This run uses the ASAP7 PDK with modified .lib files. The gates' delay, capacitance and power values were changed, so the results differ from those of the original ASAP7. The other PDK files (.lef, .gds, wire RC) are unchanged.

$ cat config.mk
export PLATFORM = asap7
export DESIGN_NAME = frame_buffer_writer_flat
export DESIGN_NICKNAME = d
export VERILOG_FILES = /design/src/rtl/frame_buffer_writer_pkg.sv /design/src/rtl/frame_buffer_writer_if.sv /design/src/rtl/frame_buffer_writer.sv /design/src/flat_wrapper.sv
export SDC_FILE = /design/constraint.sdc
export NUM_CORES = 1
export LEC_CHECK = 0
export BUFFER_PORTS_ARGS = -buffer_cell BUFx2_ASAP7_75t_R
export CORE_ASPECT_RATIO = 0.75
export CORE_MARGIN = 1.5
export CORE_UTILIZATION = 30
export CORNER = TC
export DETAILED_ROUTE_END_ITERATION = 6
export GPL_ROUTABILITY_DRIVEN = 0
export PLACE_DENSITY_LB_ADDON = 0.08
export SLEW_MARGIN = 20
export SYNTH_ARGS = -nofsm -noshare
export SYNTH_HDL_FRONTEND = slang
export SYNTH_SLANG_ARGS = --single-unit
export TC_NLDM_LIB_FILES = /design/modified/asap7sc7p5t_AO_RVT_TT_nldm_211120.lib /design/modified/asap7sc7p5t_INVBUF_RVT_TT_nldm_220122.lib /design/modified/asap7sc7p5t_OA_RVT_TT_nldm_211120.lib /design/modified/asap7sc7p5t_SIMPLE_RVT_TT_nldm_211120.lib /design/modified/asap7sc7p5t_SEQ_RVT_TT_nldm_220123.lib
$ cat constraint.sdc
# times in ps, capacitances in fF
create_clock -name clk -period 300 [get_ports clk]
set_input_delay 30 -clock clk [delete_from_list [all_inputs] [get_ports clk]]
set_output_delay 30 -clock clk [all_outputs]
set_load 1 [all_outputs]
$ cat src/rtl/frame_buffer_writer_pkg.sv
// Shared video package: raster geometry, frame memory address width,
// pixel type and the writer state encoding. The scan-out controller
// imports the same constants so both sides agree on the frame layout.
package frame_buffer_writer_pkg;

  localparam int unsigned H_ACTIVE     = 640;
  localparam int unsigned V_ACTIVE     = 480;
  localparam int unsigned FRAME_PIXELS = H_ACTIVE * V_ACTIVE;
  localparam int unsigned ADDR_W       = 19;
  localparam int unsigned DATA_W       = 24;

  typedef logic [DATA_W-1:0] pixel_t;
  typedef logic [ADDR_W-1:0] fb_addr_t;

  typedef enum logic {
    IDLE  = 1'b0,
    WRITE = 1'b1
  } fbw_state_t;

endpackage

$ cat src/rtl/frame_buffer_writer_if.sv
// Pixel stream handshake bundle (valid/ready plus data and start-of-frame).
//   valid : beat valid            (master -> slave)
//   data  : 8:8:8 RGB pixel       (master -> slave)
//   sof   : beat is pixel (0,0)   (master -> slave)
//   ready : sink accepts the beat (slave -> master)
interface frame_buffer_writer_if;
  import frame_buffer_writer_pkg::*;

  logic   valid;
  logic   ready;
  logic   sof;
  pixel_t data;

  modport master (output valid, output data, output sof, input ready);
  modport slave  (input valid, input data, input sof, output ready);

endinterface

$ cat src/rtl/frame_buffer_writer.sv
// Frame buffer writer: takes a raster-ordered RGB pixel stream and writes it
// linearly into the single-port frame memory shared with scan-out.
// Ports:
//   clk, rst_n        : system clock (also clocks the frame memory), async
//                       active-low reset
//   s                 : pixel stream slave (valid/ready/data/sof)
//   mem_grant         : write port available this cycle
//   mem_addr/mem_data : registered write address / data
//   mem_wren          : registered write strobe, one write per high cycle
//   frame_done        : pulse with the write of the last pixel of a frame
//   sof_err           : pulse with the write of an s_sof beat that arrived mid-frame
//   busy              : a frame is in progress
//
// state | meaning
// ------+-----------------------------------------------------------------
// IDLE  | waiting for an s_sof beat; other beats are accepted and dropped
// WRITE | writing beats at pix_cnt; leaves after the last pixel of a frame
module frame_buffer_writer
  import frame_buffer_writer_pkg::*;
#(
  // Pixels per frame; overridable so reduced geometries can be exercised.
  parameter int unsigned FRAME_PIX = FRAME_PIXELS
) (
  input  logic                 clk,
  input  logic                 rst_n,
  frame_buffer_writer_if.slave s,
  input  logic                 mem_grant,
  output fb_addr_t             mem_addr,
  output pixel_t               mem_data,
  output logic                 mem_wren,
  output logic                 frame_done,
  output logic                 sof_err,
  output logic                 busy
);

  localparam fb_addr_t LAST_PIX = fb_addr_t'(FRAME_PIX - 1);

  fbw_state_t state;
  fb_addr_t   pix_cnt;
  logic       accept;

  // The arbiter drops grant a cycle ahead, so ready can follow it directly.
  assign s.ready = mem_grant;
  assign accept  = s.valid && mem_grant;
  assign busy    = (state == WRITE);

  always_ff @(posedge clk or negedge rst_n) begin
    if (!rst_n) begin
      state      <= IDLE;
      pix_cnt    <= '0;
      mem_addr   <= '0;
      mem_data   <= '0;
      mem_wren   <= 1'b0;
      frame_done <= 1'b0;
      sof_err    <= 1'b0;
    end else begin
      mem_wren   <= 1'b0;
      frame_done <= 1'b0;
      sof_err    <= 1'b0;
      if (accept) begin
        if (s.sof) begin
          // s_sof always restarts at address 0, even on what would have
          // been the last pixel; the abandoned frame gets no frame_done.
          mem_wren <= 1'b1;
          mem_addr <= '0;
          mem_data <= s.data;
          pix_cnt  <= fb_addr_t'(1);
          sof_err  <= (state == WRITE);
          state    <= WRITE;
        end else if (state == WRITE) begin
          mem_wren <= 1'b1;
          mem_addr <= pix_cnt;
          mem_data <= s.data;
          if (pix_cnt == LAST_PIX) begin
            frame_done <= 1'b1;
            pix_cnt    <= '0;
            state      <= IDLE;
          end else begin
            pix_cnt <= pix_cnt + fb_addr_t'(1);
          end
        end
      end
    end
  end

endmodule
$ cat src/flat_wrapper.sv
// flat-port wrapper written by rule: the top's interface ports become plain ports
module frame_buffer_writer_flat import frame_buffer_writer_pkg::*;
#(
                                                                          
  parameter int unsigned FRAME_PIX = FRAME_PIXELS
)
  (clk, rst_n, mem_grant, mem_addr, mem_data, mem_wren, frame_done, sof_err, busy, s_valid, s_data, s_sof, s_ready);
  frame_buffer_writer_if s_i ();
  input  logic clk;
  input  logic rst_n;
  input  logic mem_grant;
  output fb_addr_t mem_addr;
  output pixel_t mem_data;
  output logic mem_wren;
  output logic frame_done;
  output logic sof_err;
  output logic busy;
  input wire logic [$bits(s_i.valid)-1:0] s_valid;
  input wire logic [$bits(s_i.data)-1:0] s_data;
  input wire logic [$bits(s_i.sof)-1:0] s_sof;
  output wire logic [$bits(s_i.ready)-1:0] s_ready;
  assign s_i.valid = s_valid;
  assign s_i.data = s_data;
  assign s_i.sof = s_sof;
  assign s_ready = s_i.ready;
  frame_buffer_writer #(.FRAME_PIX(FRAME_PIX)) u_core (.clk(clk), .rst_n(rst_n), .s(s_i), .mem_grant(mem_grant), .mem_addr(mem_addr), .mem_data(mem_data), .mem_wren(mem_wren), .frame_done(frame_done), .sof_err(sof_err), .busy(busy));
endmodule
$ cat asap7_excerpts/config.mk
# Excerpt of asap7/config.mk
# A value set with ?= is a default, which the design's own settings replace.
export DONT_USE_CELLS          = *x1p*_ASAP7* *xp*_ASAP7*
export DONT_USE_CELLS          += SDF* ICG*
export PLACE_DENSITY ?= 0.60
export MIN_ROUTING_LAYER       ?= M2
export MIN_CLK_ROUTING_LAYER   ?= M4
export MAX_ROUTING_LAYER       ?= M7
$ cat asap7_excerpts/tech.lef
# Excerpt of asap7/lef/asap7_tech_1x_201209.lef
LAYER M1
  TYPE ROUTING ;
  DIRECTION VERTICAL ;
  PITCH 0.036 ;
  WIDTH 0.018 ;
END M1
LAYER M2
  TYPE ROUTING ;
  DIRECTION HORIZONTAL ;
  WIDTH 0.018 ;
  PITCH 0.045 0.036 ;
END M2
LAYER M3
  TYPE ROUTING ;
  DIRECTION VERTICAL ;
  PITCH 0.036 ;
  WIDTH 0.018 ;
END M3
LAYER M4
  TYPE ROUTING ;
  DIRECTION HORIZONTAL ;
  PITCH 0.048 ;
  WIDTH 0.024 ;
END M4
LAYER M5
  TYPE ROUTING ;
  DIRECTION VERTICAL ;
  PITCH 0.048 ;
  WIDTH 0.024 ;
END M5
LAYER M6
  TYPE ROUTING ;
  DIRECTION HORIZONTAL ;
  PITCH 0.064 ;
  WIDTH 0.032 ;
END M6
LAYER M7
  TYPE ROUTING ;
  DIRECTION VERTICAL ;
  PITCH 0.064 ;
  WIDTH 0.032 ;
  TYPE ROUTING ;
  DIRECTION VERTICAL ;
END M7
# Excerpt of asap7/lef/asap7sc7p5t_28_R_1x_220121a.lef
SITE asap7sc7p5t
  CLASS CORE ;
  SIZE 0.054 BY 0.270 ;
END asap7sc7p5t
$ cat asap7_excerpts/setRC.tcl
# Excerpt of asap7/setRC.tcl
# Resistance in kohm and capacitance in fF, per um of wire. Final timing uses extracted values instead.
set_layer_rc -layer M2 -resistance 4.62311E-02 -capacitance 1.84542E-01
set_layer_rc -layer M3 -resistance 3.63251E-02 -capacitance 1.53955E-01
set_layer_rc -layer M4 -resistance 2.03083E-02 -capacitance 1.89434E-01
set_layer_rc -layer M5 -resistance 1.93005E-02 -capacitance 1.71593E-01
set_layer_rc -layer M6 -resistance 1.18619E-02 -capacitance 1.76146E-01
set_layer_rc -layer M7 -resistance 1.25311E-02 -capacitance 1.47030E-01
set_wire_rc -signal -resistance 3.23151E-02 -capacitance 1.73323E-01
set_wire_rc -clock -resistance 5.13971E-02 -capacitance 1.44549E-01
$ cat asap7_excerpts/modified/cells.lib
/* modified .lib: these are not the original PDK's values */
/* An excerpt, not the whole library; the values are the modified ones that the flow read. It holds,
   for a selection of cell families, the type with the most total area after synthesis of run 1. It
   also covers part of the worst setup path after layout of run 1. Delay tables are given for some
   arcs of that path, cut to the rows and columns near its slews and loads. Where several tables fit
   an arc's edges, the slowest sets its delay; tables that set no delay on this path are left out.
   Further tables are examples, with their first few index points only. All files have the units and
   conditions of the first. Other cells, attributes and tables are omitted. */
/* /design/modified/asap7sc7p5t_AO_RVT_TT_nldm_211120.lib (modified) */
library (asap7sc7p5t_AO_RVT_TT_nldm_211120) {
  delay_model : table_lookup;
  capacitive_load_unit (1,ff);
  leakage_power_unit : "1pW";
  time_unit : "1ps";
  voltage_unit : "1V";
  input_threshold_pct_fall : 50;
  input_threshold_pct_rise : 50;
  nom_voltage : 0.7;
  output_threshold_pct_fall : 50;
  output_threshold_pct_rise : 50;
  slew_lower_threshold_pct_fall : 10;
  slew_lower_threshold_pct_rise : 10;
  slew_upper_threshold_pct_fall : 90;
  slew_upper_threshold_pct_rise : 90;
  lu_table_template (delay_template_7x7_x1) {
    variable_1 : input_net_transition;
    variable_2 : total_output_net_capacitance;
  }
  cell (AO21x1_ASAP7_75t_R) {
    area : 0.08748;
    leakage_power () {
      value : 161.373;
    }
    pin (Y) {
      direction : output;
      function : "(A1 * A2) + (B)";
    }
    pin (A1) {
      direction : input;
      capacitance : 0.467061;
    }
    pin (A2) {
      direction : input;
      capacitance : 0.478817;
    }
    pin (B) {
      direction : input;
      capacitance : 0.479419;
    }
  }
  cell (AO31x2_ASAP7_75t_R) {
    area : 0.23328;
    pin (Y) {
      direction : output;
      function : "(A1 * A2 * A3) + (B)";
      timing () {
        related_pin : "A2";
        timing_sense : positive_unate;
        timing_type : combinational;
        cell_rise (delay_template_7x7_x1) {
          index_1 ("40, 80");
          index_2 ("1.44, 2.88");
          values ( \
            "27.9484, 31.6138", \
            "33.6705, 37.3763" \
          );
        }
      }
    }
    pin (A1) {
      direction : input;
      capacitance : 0.93035;
    }
    pin (A2) {
      direction : input;
      capacitance : 0.86599;
    }
    pin (A3) {
      direction : input;
      capacitance : 0.857346;
    }
    pin (B) {
      direction : input;
      capacitance : 0.765891;
    }
  }
}
/* /design/modified/asap7sc7p5t_INVBUF_RVT_TT_nldm_220122.lib (modified) */
library (asap7sc7p5t_INVBUF_RVT_TT_nldm_211120) {
  lu_table_template (delay_template_7x7_x1) {
    variable_1 : input_net_transition;
    variable_2 : total_output_net_capacitance;
  }
  power_lut_template (power_template_7x7_x1) {
    variable_1 : input_transition_time;
    variable_2 : total_output_net_capacitance;
  }
  cell (BUFx2_ASAP7_75t_R) {
    area : 0.0729;
    leakage_power () {
      value : 90.0412;
    }
    pin (Y) {
      direction : output;
      function : "A";
      timing () {
        related_pin : "A";
        timing_sense : positive_unate;
        timing_type : combinational;
        cell_rise (delay_template_7x7_x1) {
          index_1 ("5, 10, 20");
          index_2 ("1.44, 2.88");
          values ( \
            "15.0824, 18.0353", \
            "16.6656, 19.5565", \
            "19.5428, 22.4532" \
          );
        }
      }
    }
    pin (A) {
      direction : input;
      capacitance : 0.45948;
    }
  }
  cell (INVx1_ASAP7_75t_R) {
    area : 0.04374;
    leakage_power () {
      value : 45.0197;
    }
    pin (Y) {
      direction : output;
      function : "!A";
      timing () {
        related_pin : "A";
        timing_sense : negative_unate;
        timing_type : combinational;
        cell_rise (delay_template_7x7_x1) {
          index_1 ("5, 10");
          index_2 ("0.72, 1.44");
          values ( \
            "6.56179, 9.34919", \
            "8.26439, 11.0351" \
          );
        }
      }
      internal_power () {
        related_pin : "A";
        rise_power (power_template_7x7_x1) {
          index_1 ("5, 10, 20");
          index_2 ("0.72, 1.44");
          values ( \
            "0.0887505, 0.0910726", \
            "0.084853, 0.0870437", \
            "0.0834864, 0.0848713" \
          );
        }
      }
    }
    pin (A) {
      direction : input;
      capacitance : 0.576533;
    }
  }
}
/* /design/modified/asap7sc7p5t_OA_RVT_TT_nldm_211120.lib (modified) */
library (asap7sc7p5t_OA_RVT_TT_nldm_211120) {
  lu_table_template (delay_template_7x7_x1) {
    variable_1 : input_net_transition;
    variable_2 : total_output_net_capacitance;
  }
  power_lut_template (power_template_7x7_x1) {
    variable_1 : input_transition_time;
    variable_2 : total_output_net_capacitance;
  }
  cell (OA211x2_ASAP7_75t_R) {
    area : 0.11664;
    pin (Y) {
      direction : output;
      function : "(A1 * B * C) + (A2 * B * C)";
      timing () {
        related_pin : "C";
        timing_sense : positive_unate;
        timing_type : combinational;
        when : "(A1 * !A2 * B)";
        cell_rise (delay_template_7x7_x1) {
          index_1 ("5, 10");
          index_2 ("1.44, 2.88");
          values ( \
            "35.9617, 41.4324", \
            "37.3538, 42.8364" \
          );
        }
      }
    }
    pin (A1) {
      direction : input;
      capacitance : 0.483211;
    }
    pin (A2) {
      direction : input;
      capacitance : 0.511739;
    }
    pin (B) {
      direction : input;
      capacitance : 0.389874;
    }
    pin (C) {
      direction : input;
      capacitance : 0.400409;
    }
  }
  cell (OAI22x1_ASAP7_75t_R) {
    area : 0.1458;
    leakage_power () {
      value : 149.552;
    }
    pin (Y) {
      direction : output;
      function : "(!A1 * !A2) + (!B1 * !B2)";
      internal_power () {
        related_pin : "B2";
        when : "(!A1 * A2 * !B1)";
        rise_power (power_template_7x7_x1) {
          index_1 ("5, 10");
          index_2 ("0.72, 1.44, 2.88");
          values ( \
            "0.35225, 0.353019, 0.354447", \
            "0.346673, 0.346808, 0.350651" \
          );
        }
      }
    }
    pin (A1) {
      direction : input;
      capacitance : 1.05957;
    }
    pin (A2) {
      direction : input;
      capacitance : 1.19612;
    }
    pin (B1) {
      direction : input;
      capacitance : 0.968961;
    }
    pin (B2) {
      direction : input;
      capacitance : 1.11057;
    }
  }
}
/* /design/modified/asap7sc7p5t_SIMPLE_RVT_TT_nldm_211120.lib (modified) */
library (asap7sc7p5t_SIMPLE_RVT_TT_nldm_211120) {
  lu_table_template (delay_template_7x7_x1) {
    variable_1 : input_net_transition;
    variable_2 : total_output_net_capacitance;
  }
  cell (AND2x2_ASAP7_75t_R) {
    area : 0.08748;
    leakage_power () {
      value : 112.34;
    }
    pin (Y) {
      direction : output;
      function : "(A * B)";
      timing () {
        related_pin : "A";
        timing_sense : positive_unate;
        timing_type : combinational;
        cell_rise (delay_template_7x7_x1) {
          index_1 ("5, 10, 20");
          index_2 ("1.44, 2.88");
          values ( \
            "18.8367, 22.3102", \
            "20.0109, 23.4739", \
            "22.2488, 25.7058" \
          );
        }
      }
    }
    pin (A) {
      direction : input;
      capacitance : 0.425327;
    }
    pin (B) {
      direction : input;
      capacitance : 0.463163;
    }
  }
  cell (NAND2x1_ASAP7_75t_R) {
    area : 0.08748;
    leakage_power () {
      value : 103.096;
    }
    pin (Y) {
      direction : output;
      function : "(!A) + (!B)";
      timing () {
        related_pin : "A";
        timing_sense : negative_unate;
        timing_type : combinational;
        cell_rise (delay_template_7x7_x1) {
          index_1 ("5, 10, 20");
          index_2 ("0.72, 1.44, 2.88");
          values ( \
            "12.8676, 16.5432, 23.7123", \
            "14.9947, 18.791, 25.9361", \
            "19.5309, 23.2556, 30.4892" \
          );
        }
      }
    }
    pin (A) {
      direction : input;
      capacitance : 1.0892;
    }
    pin (B) {
      direction : input;
      capacitance : 1.08936;
    }
  }
  cell (NOR2x1_ASAP7_75t_R) {
    area : 0.08748;
    leakage_power () {
      value : 72.2153;
    }
    pin (Y) {
      direction : output;
      function : "(!A * !B)";
      timing () {
        related_pin : "B";
        timing_sense : negative_unate;
        timing_type : combinational;
        cell_rise (delay_template_7x7_x1) {
          index_1 ("40, 80");
          index_2 ("1.44, 2.88, 5.76");
          values ( \
            "28.1712, 38.4476, 54.4373", \
            "36.374, 50.0951, 71.5789" \
          );
        }
      }
    }
    pin (A) {
      direction : input;
      capacitance : 1.17159;
    }
    pin (B) {
      direction : input;
      capacitance : 1.1901;
    }
  }
  cell (OR4x1_ASAP7_75t_R) {
    area : 0.10206;
    leakage_power () {
      value : 69.285;
    }
    pin (Y) {
      direction : output;
      function : "(A) + (B) + (C) + (D)";
      timing () {
        related_pin : "D";
        timing_sense : positive_unate;
        timing_type : combinational;
        cell_fall (delay_template_7x7_x1) {
          index_1 ("20, 40");
          index_2 ("5.76, 11.52, 23.04");
          values ( \
            "47.7911, 63.1644, 92.5743", \
            "50.4146, 65.784, 95.1904" \
          );
        }
      }
    }
    pin (A) {
      direction : input;
      capacitance : 0.679639;
    }
    pin (B) {
      direction : input;
      capacitance : 0.629115;
    }
    pin (C) {
      direction : input;
      capacitance : 0.624466;
    }
    pin (D) {
      direction : input;
      capacitance : 0.646644;
    }
  }
  cell (TIEHIx1_ASAP7_75t_R) {
    area : 0.04374;
    leakage_power () {
      value : 0.815455;
    }
    pin (H) {
      direction : output;
      function : "1";
    }
  }
  cell (XNOR2x2_ASAP7_75t_R) {
    area : 0.16038;
    leakage_power () {
      value : 319.325;
    }
    pin (Y) {
      direction : output;
      function : "(A * B) + (!A * !B)";
      timing () {
        related_pin : "A";
        timing_sense : positive_unate;
        timing_type : combinational;
        when : "B";
        cell_rise (delay_template_7x7_x1) {
          index_1 ("5, 10");
          index_2 ("1.44, 2.88, 5.76");
          values ( \
            "24.5785, 28.7265, 35.8499", \
            "25.8744, 30.0219, 37.1467" \
          );
        }
      }
    }
    pin (A) {
      direction : input;
      capacitance : 0.748944;
    }
    pin (B) {
      direction : input;
      capacitance : 0.724068;
    }
  }
}
/* /design/modified/asap7sc7p5t_SEQ_RVT_TT_nldm_220123.lib (modified) */
library (asap7sc7p5t_SEQ_RVT_TT_nldm_220123) {
  lu_table_template (delay_template_7x7) {
    variable_1 : input_net_transition;
    variable_2 : total_output_net_capacitance;
  }
  power_lut_template (passive_power_template_7x1) {
    variable_1 : input_transition_time;
  }
  cell (DFFASRHQNx1_ASAP7_75t_R) {
    area : 0.37908;
    leakage_power () {
      value : 265.471;
    }
    pin (QN) {
      direction : output;
      function : "IQN";
      timing () {
        related_pin : "CLK";
        timing_sense : non_unate;
        timing_type : rising_edge;
        cell_fall (delay_template_7x7) {
          index_1 ("10, 20, 40");
          index_2 ("0.72, 1.44");
          values ( \
            "63.2125, 70.0337", \
            "67.1407, 73.9638", \
            "73.7605, 80.5918" \
          );
        }
      }
    }
    pin (CLK) {
      direction : input;
      capacitance : 0.509189;
      internal_power () {
        when : "(!D * !RESETN * !SETN * !QN)";
        rise_power (passive_power_template_7x1) {
          index_1 ("5, 10");
          values ( \
            "0.213611, 0.211286" \
          );
        }
      }
    }
    pin (D) {
      direction : input;
      capacitance : 0.617847;
    }
    pin (RESETN) {
      direction : input;
      capacitance : 0.813769;
    }
    pin (SETN) {
      direction : input;
      capacitance : 1.1874;
    }
    ff (IQN,IQNN) {
      clear : "!SETN";
      clocked_on : "CLK";
      next_state : "!D";
      preset : "!RESETN";
    }
  }
}
(results with the modified .lib)
=== Word level (Yosys, flattened, before mapping) ===
Index checks and enable logic that the tools add are counted.

* Add/subtract/negate cells: 1
* Eq/ne operators: 1
* Multiplexer cells: 19
* Reduce and logical (&&, ||, !) cells: 3

{| class="wikitable"
|+ Operators by type and width
! cell !! count
|-
| 2-to-1 mux 19 bit || 5
|-
| 2-to-1 mux 24 bit || 2
|-
| adder 19 x 1 -> 19 bit (second input constant) || 1
|-
| equality test 19 bit (second input constant) || 1
|-
| 2-to-1 mux 1 bit || 12
|-
| AND reduction 2 bit || 1
|-
| nonzero test 2 bit || 1
|-
| logical AND 1 bit || 1
|}

* Flip-flop bits (word level): 66
* Input bits: 29
* Output and inout bits: 48
* Word-level logic and storage cells: 31

=== Depth between registers and ports, before layout ===
Gate-level depths: netlist of run 1.

* Depth in word-level cells: 5
* Depth in mapped cells: 6
* Gate-level depth less buffers: 5

=== Least setup slack after synthesis of run 1 ===
Ideal clock, no wire load.

* Path type: reg2reg
* Start: register u_core.pix_cnt[2]
* End: register u_core.pix_cnt[17]
* Setup time: 27.1 ps
* Arrival time: 242.6 ps
* Required time: 272.9 ps
* Setup slack: 30.3 ps
* Cell stages (with the launch flop): 6
* Buffers on the path: 1
* Period minus slack after synthesis: 269.7 ps
* Path through: DFFASRHQNx1 -> OR4x2 -> AOI211x1 -> BUFx3 -> AND3x1 -> OA211x2

* Longest elaborated chain between the ends: 4
* Elaborated cells between the ends (all ways): 5
* Classes of those cells: add/sub: 1; eq/ne: 1; mux: 3

{| class="wikitable"
|+ Ends and longest elaborated chain
! item !! RTL line !! text
|-
| start, declared || frame_buffer_writer.sv:39 || <nowiki>fb_addr_t pix_cnt;</nowiki>
|-
| start signal, assigned || frame_buffer_writer.sv:67 || <nowiki>pix_cnt <= fb_addr_t'(1);</nowiki>
|-
| start signal, assigned || frame_buffer_writer.sv:79 || <nowiki>pix_cnt <= pix_cnt + fb_addr_t'(1);</nowiki>
|-
| adder 19 x 1 -> 19 bit / equality test 19 bit (equally long branches) || frame_buffer_writer.sv:79, frame_buffer_writer.sv:74 ||
|-
| 2-to-1 mux 19 bit * || frame_buffer_writer.sv:74 || <nowiki>if (pix_cnt == LAST_PIX) begin</nowiki>
|-
| 2-to-1 mux 19 bit * || frame_buffer_writer.sv:70 || <nowiki>end else if (state == WRITE) begin</nowiki>
|-
| 2-to-1 mux 19 bit * || frame_buffer_writer.sv:61 || <nowiki>if (s.sof) begin</nowiki>
|}

Every way passes the cells marked *; elsewhere a longest branch is shown, timed or not. The select of a mux whose other input is x is not followed.
A chain may end at the register's enable or synchronous reset.

=== Final worst setup path of run 1 ===
* Start: register u_core.pix_cnt[7]
* End: register u_core.pix_cnt[13]

Same word-level chain as after synthesis.

=== Cells and area after synthesis of run 1, for the excerpt's cell types ===
{| class="wikitable"
|+ Instances and area
! library cell !! count !! area of all instances (µm²)
|-
| DFFASRHQNx1 || 66 || 25.019
|-
| INVx1 || 63 || 2.756
|-
| OAI22x1 || 18 || 2.624
|-
| AO21x1 || 29 || 2.537
|-
| AND2x2 || 26 || 2.274
|-
| AO31x2 || 6 || 1.400
|-
| OR4x1 || 10 || 1.021
|-
| BUFx2 || 12 || 0.875
|-
| OA211x2 || 6 || 0.700
|-
| NOR2x1 || 4 || 0.350
|-
| NAND2x1 || 2 || 0.175
|-
| XNOR2x2 || 1 || 0.160
|-
| TIEHIx1 || 1 || 0.044
|-
| other types (16) || 54 || 5.847
|-
| total || 298 || 45.781
|}

=== Cell delays on the worst setup path of the routed design of run 1 ===
With extracted wires. A load is pins plus wire; the timer also models wire resistance, so a delay can differ from the table's value at that load.

* Path type: reg2reg
* Clock arrival at the launching flip-flop: 53.2 ps

{| class="wikitable"
|+ Arcs
! library cell !! pins !! transitions !! wire delay to the input (ps) !! input transition (ps) !! load capacitance (fF) !! cell delay (ps)
|-
| DFFASRHQNx1 || CLK -> QN || rise -> fall || 0.0 || 20.0 || 1.30 || 72.6
|-
| OR4x1 || D -> Y || fall -> fall || 0.1 || 30.6 || 10.83 || 61.4
|-
| NOR2x1 || B -> Y || fall -> rise || 2.6 || 68.1 || 3.26 || 49.2
|-
| AO31x2 || A2 -> Y || rise -> rise || 0.1 || 63.0 || 0.52 || 28.9
|-
| OA211x2 || C -> Y || rise -> rise || 0.0 || 9.4 || 0.67 || 34.2
|}

* Arrival time: 302.3 ps
* Required time: 332.3 ps
* Setup slack: 30.0 ps

(results with the modified .lib)
==> reports/summary.txt, run 1 <==
Setup slack after layout = 30.0 ps
Power Density = 7670 mW/mm^2
Kind of start point of the critical path = register
Max-Slew Margin vs Limit = 71.8%
Number of buffers created by CTS = 9
WP buf/inv = 0
Transition time of the tightest slew-check pin = 90.1 ps
Critical Path, Cell by Cell = OR4x1 -> NOR2x1 -> AO31x2 -> OA211x2
Cells after Synth = 298
Crit path max-delay cell type = DFFASRHQNx1
Cell types occupying the most area after synthesis = DFFASRHQNx1 55%, INVx1 6.0%, OAI22x1 5.7%, AO21x1 5.5%, AND2x2 5.0%
Finish-stage setup viols = 0
Post-synth design cell area = 45.8 sq um
Port Buffers = 76
Fraction of the mapped netlist area in compound gates = 19.8%
Share of layout cells above drive strength 1 = 37.4%
Min Clock Period, post-route = 270 ps
Run status = completed
Peak supply drop = 2650 uV
FF+latch count, synth = 66
Total routed wirelength = 1.00 mm
Filler Cell Count = 807
Post-Place Setup Slack = 32.4 ps
Period utilisation layout = 90.0%
Clock tree from TritonCTS = done
Clock Tree Root = BUFx4
Count of cells along the worst register-to-register path = 4
Total count of hold-check failures in the final report = 0
First-pass DRT Iterations = 3
Final clock skew = 3.58 ps
Fraction of the mapped netlist area in adder cells = 0%
Final Max Tran Viols = 0
Die Y = 13.7 um
Area share of and/or/nand/nor cells after synthesis = 14.7%
Standard cell core area = 150 sq um
Critical Path Max Stage Delay = 73 ps
Drt drc = 0
Sequential-to-total area share from yosys stat = 54.6%
Routed len/inst = 1.85 um
Warnings from Yosys = 1
Synthesized-area fraction occupied by xor and xnor cells = 0.701%
Worst min path class = in2async
Total I/O pin count = 77
Vias in the first global route = 3001
CP top delay family = simple AND/OR/NAND/NOR gates
Total Die Area = 236 sq um
Number of core rows = 39
Critical Path AT = 302 ps
Sum of negative setup slack = 0 ps
Initial core utilization = 30.6%
Most numerous cell in the Yosys netlist = DFFASRHQNx1
Cell depth of the worst setup path = 4
Setup crit end kind = register
Mean instance size in the synthesized netlist = 0.154 sq um
Ys async rst share = 100%
First-pass GRT wire length = 1.60 mm
Number of clock sinks = 66
Vias per cell = 5.99
RSZ-0062 raised after global routing = false
Ant diodes = 0
Global-route total usage across every layer = 5.35%
CP Max Fanout = 12
Detailed Place HPWL = 706 um
CTS H-tree lvls = 3
Library cells used by synthesis = 29
Post-synth top area share = 54.6%
F_max = 3.70 GHz
Area Overhead vs Synth = 28.7%
Clock insertion delay at the later pin of the skew report = 54 ps
Final global-route overflow total = 0
Crit Path Category = reg2reg
Required time at the worst-slack endpoint = 332 ps
Die boundary width = 17.3 um
DRC marker count from the first detailed-route iteration = 84
Nets = 488
Clock transition at the registers of the reported paths = 20 ps
Most common flop cell mapped by yosys = DFFASRHQNx1
Via count of the routed design = 3243
Top cell types by occurrence after synthesis = 66 x DFFASRHQNx1, 63 x INVx1, 29 x AO21x1
Main combinational cell family by area after synthesis = compound AO/OA/AOI/OAI gates
Largest net degree at the start of global routing = 40
Count of buffers added by post-CTS timing repair for setup = 0
Max-capacitance violation count = 0
Leakage power summed over all cells = 35.3 nW
Largest buffer count on any clock path = 2
Largest area contributor in the synthesized netlist = DFFASRHQNx1
Number of nets with antenna violations after detailed routing = 0
## metal layers
| metal | global-route usage [%] | vias to the layer above | wire length (um) |
|---|---|---|---|
| M7 | 0 | - | 0 |
| M6 | 0 | 0 | 0 |
| M5 | 2.38 | 0 | 57 |
| M4 | 2.46 | 63 | 74 |
| M3 | 9.45 | 161 | 443 |
| M2 | 12.2 | 1792 | 427 |
| M1 | - | 1227 | - |
## metrics by stage
step	instances	power, mW	cell area, sq um	hold slack [ps]	utilization, %
finish	541	0.452	58.9	3.12	39.4
global route	541	0.477	58.9	0.0906	39.4
CTS	539	0.459	58.8	2.21	39.3
detailed placement	520	0.297	56.9	44.9	38.1
global placement	520	0.296	56.9	45.0	38.1
floorplan	363	0.251	48.6	5.24	-
## final cells by class
class / instances / area, sq um / area share, %
clock buffer: 13 / 1.39 / 2.35
sequential: 66 / 25.0 / 42.5
clock inverter: 2 / 0.175 / 0.297
tie: 66 / 2.89 / 4.90
timing repair buffer: 106 / 8.25 / 14.0
tap: 78 / 2.27 / 3.86
multi-input combinational: 147 / 16.2 / 27.4
inverter: 63 / 2.77 / 4.70
## report_power, final
part,switching [mW],internal (mW)
clock network,0.0959,0.0640
registers,0.0111,0.169
logic,0.0624,0.0491
## tightest hold or removal path: cells and delay by family
kind	cells	cell delay, ps
buf+inv	3	60
## registers in the layout, indices dropped and copies added (netlist names)
name / cells
u_core.mem_addr: 19
u_core.pix_cnt: 19
u_core.mem_wren: 1
u_core.mem_data: 24
u_core.frame_done: 1
u_core.busy: 1
u_core.sof_err: 1
## cells in the final DEF (no fill, tap or decap)
| cell type | n |
|---|---|
| XOR2x2 | 1 |
| AOI21x1 | 3 |
| INVx1 | 62 |
| INVx2 | 1 |
| OR3x1 | 10 |
| AOI211x1 | 2 |
| OAI21x1 | 4 |
| AO211x2 | 1 |
| OA21x2 | 2 |
| AO21x1 | 29 |
| OR5x1 | 4 |
| TIEHIx1 | 66 |
| BUFx6f | 5 |
| OR4x2 | 1 |
| OA211x2 | 6 |
| XNOR2x2 | 1 |
| AO31x2 | 6 |
| BUFx2 | 82 |
| OR2x2 | 6 |
| OA31x2 | 1 |
| NOR2x1 | 4 |
| OR4x1 | 10 |
| BUFx3 | 23 |
| INVx5 | 1 |
| NAND2x1 | 2 |
| NOR3x1 | 1 |
| AND3x1 | 9 |
| BUFx4 | 9 |
| OAI22x1 | 18 |
| DFFASRHQNx1 | 66 |
| AND2x2 | 26 |
| INVx3 | 1 |
## repair_timing
item	4_1_cts	5_1_grt
hold endpoints to repair	28	2
endpoints found under the setup margin	0	0
hold buffers	4	2
gates resized for setup	0	0
## logic make-up (layout without fill, tap and decap cells)
family,count (synthesis),count (layout)
other,1,66
buffers and inverters,84,184
xor gates and xnor gates,2,2
and+or+nand+nor,73,73
DFF,66,66
AOI/OAI and AO/OA,72,72
## worst paths after layout
check / start / to / slack, ps
max in group asynchronous: rst_n / u_core.sof_err / 223
worst min register to register: u_core.mem_addr[1] / u_core.mem_addr[1] / 69
worst min-delay path: rst_n / u_core.pix_cnt[16] / 3
min in group clk: s_data[10] / u_core.mem_data[10] / 4
worst max-delay path: u_core.pix_cnt[7] / u_core.pix_cnt[13] / 30
worst max register to register: u_core.pix_cnt[7] / u_core.pix_cnt[13] / 30
No activity file was read; power rests on OpenSTA's default activity.
==> run 2, diff against run 1 <==
Settings changed: CORE_UTILIZATION 30 to 55.
(results with the modified .lib)
==> reports/summary.txt, run 2 (synthesis results as in run 1) <==
Filler Cell Count = 423
Clock transition at the registers of the reported paths = 30 ps
Finish-stage setup viols = 0
Critical Path, Cell by Cell = OR4x1 -> OR3x1 -> OA31x2 -> OA211x2
Detailed Place HPWL = 684 um
Crit Path Category = reg2reg
Worst min path class = in2reg
Hold-critical path depth = 3
Setup crit end kind = register
Number of nets with antenna violations after detailed routing = 0
Largest net degree at the start of global routing = 32
Area Overhead vs Synth = 29.7%
Ant diodes = 0
Critical Path AT = 316 ps
Registers with the most flip-flops = u_core.mem_data (24), u_core.mem_addr (19), u_core.pix_cnt (19)
Critical Path Max Stage Delay = 75 ps
Kind of start point of the critical path = register
Total I/O pin count = 77
Total routed wirelength = 911 um
Min Clock Period, post-route = 270 ps
Timing startpoint of the critical path = u_core.pix_cnt[7]
Clock Tree Root = BUFx2
Transition time of the tightest slew-check pin = 94.0 ps
Count of cells along the worst register-to-register path = 4
Worst setup endpoint = u_core.pix_cnt[12]
RSZ-0062 raised after global routing = false
Number of gates resized after cts = 0
Vias per cell = 6.20
Via count of the routed design = 3344
CP Max Fanout = 12
Total count of hold-check failures in the final report = 0
Reg-to-Reg End = u_core.pix_cnt[12]
Number of clock sinks = 66
Leakage power summed over all cells = 35.7 nW
Period utilisation layout = 90.1%
Drt drc = 0
Number of core rows = 28
Routed len/inst = 1.69 um
Number of flip-flops under the largest register name = 24
Final clock skew = 4.55 ps
First-pass GRT wire length = 1.46 mm
Peak supply drop = 3290 uV
Vias in the first global route = 3028
Share of layout cells above drive strength 1 = 40.0%
CTS H-tree lvls = 3
Largest buffer count on any clock path = 2
Final global-route overflow total = 0
Die boundary width = 13.5 um
Crit path max-delay cell type = DFFASRHQNx1
Standard cell core area = 79.2 sq um
Clock tree from TritonCTS = done
Max-capacitance violation count = 0
Number of buffers created by CTS = 9
Count of buffers added by post-CTS timing repair for setup = 0
Port Buffers = 76
Global-route total usage across every layer = 7.65%
Register containing the most flip-flops in the final layout = u_core.mem_data
F_max = 3.70 GHz
Post-CTS Hold Buffers = 11
Run status = completed
First-pass DRT Iterations = 3
Leading cell type in the layout, fill and taps excluded = BUFx2
Clock insertion delay at the later pin of the skew report = 53 ps
Startpoint of the lowest-slack register-to-register path = u_core.pix_cnt[7]
Required time at the worst-slack endpoint = 346 ps
Final Max Tran Viols = 0
Power Density = 7290 mW/mm^2
Area of all placed cells without fillers = 59.4 sq um
Setup slack, reg-to-reg = 30 ps
Initial core utilization = 57.8%
Max-Slew Margin vs Limit = 70.6%
Most frequent cells in the layout = 111 x BUFx2, 66 x DFFASRHQNx1, 66 x TIEHIx1
Total Die Area = 148 sq um
Die Y = 10.9 um
Core occupancy in the finished layout = 74.9%
Sum of negative setup slack = 0 ps
Nets = 509
DRC marker count from the first detailed-route iteration = 60
Post-detailed-placement cell area = 56.2 sq um
-- run 2: cell types whose count changed in the layout (fill, tap and decap cells not counted), sizes merged --
cell and change:
BUF +20
-- run 2: worst min-delay path by stage --
stage	start	to	slack, ps
5_1_grt	s_data[11]	u_core.mem_data[11]	0.05
3_5_place_dp	rst_n	u_core.mem_addr[14]	33
2_1_floorplan	rst_n	u_core.busy	5
3_3_place_gp	rst_n	u_core.mem_addr[14]	33
4_1_cts	s_data[13]	u_core.mem_data[13]	0.003
6_report	s_data[19]	u_core.mem_data[19]	3
-- run 2: stage by stage --
step | power, mW | instances | hold WS, ps | setup slack [ps]
6_report | 0.433 | 539 | 3.22 | 29.8
5_1_grt | 0.452 | 539 | 0.0527 | 22.4
4_1_cts | 0.434 | 524 | 0.00308 | 30.1
3_5_place_dp | 0.296 | 499 | 32.9 | 35.5
3_3_place_gp | 0.294 | 499 | 32.9 | 38.1
2_1_floorplan | 0.251 | 363 | 5.24 | 30.3
-- run 2: layer usage --
layer  share of wire, %  GRT usage (%)  wire [um]
M3                   45           13.7        407
M4                   13           3.31        117
M5                  5.5           3.15         50
M7                    0              0          0
M2                   37           17.7        336
M6                    0              0          0
-- run 2: area by class of cell --
class / count / area, sq um / area share [%]
inverter: 63 / 2.77 / 4.67
sequential: 66 / 25.0 / 42.2
multi-input combinational: 147 / 16.2 / 27.2
tie: 66 / 2.89 / 4.86
tap: 56 / 1.63 / 2.75
clock inverter: 2 / 0.175 / 0.295
clock buffer: 12 / 1.09 / 1.84
timing repair buffer: 127 / 9.62 / 16.2
-- run 2: worst max-delay path, delay by kind of cell, from the launching register on --
kind / cells / cell delay, ps
DFF: 1 / 75
and+or+nand+nor: 2 / 96
AOI/OAI and AO/OA: 2 / 88
-- run 2: power by group --
part / switching [mW] / internal (mW)
Clock: 0.0926 / 0.0451
Sequential: 0.0109 / 0.169
Combinational: 0.0639 / 0.0513
Total: 0.167 / 0.265
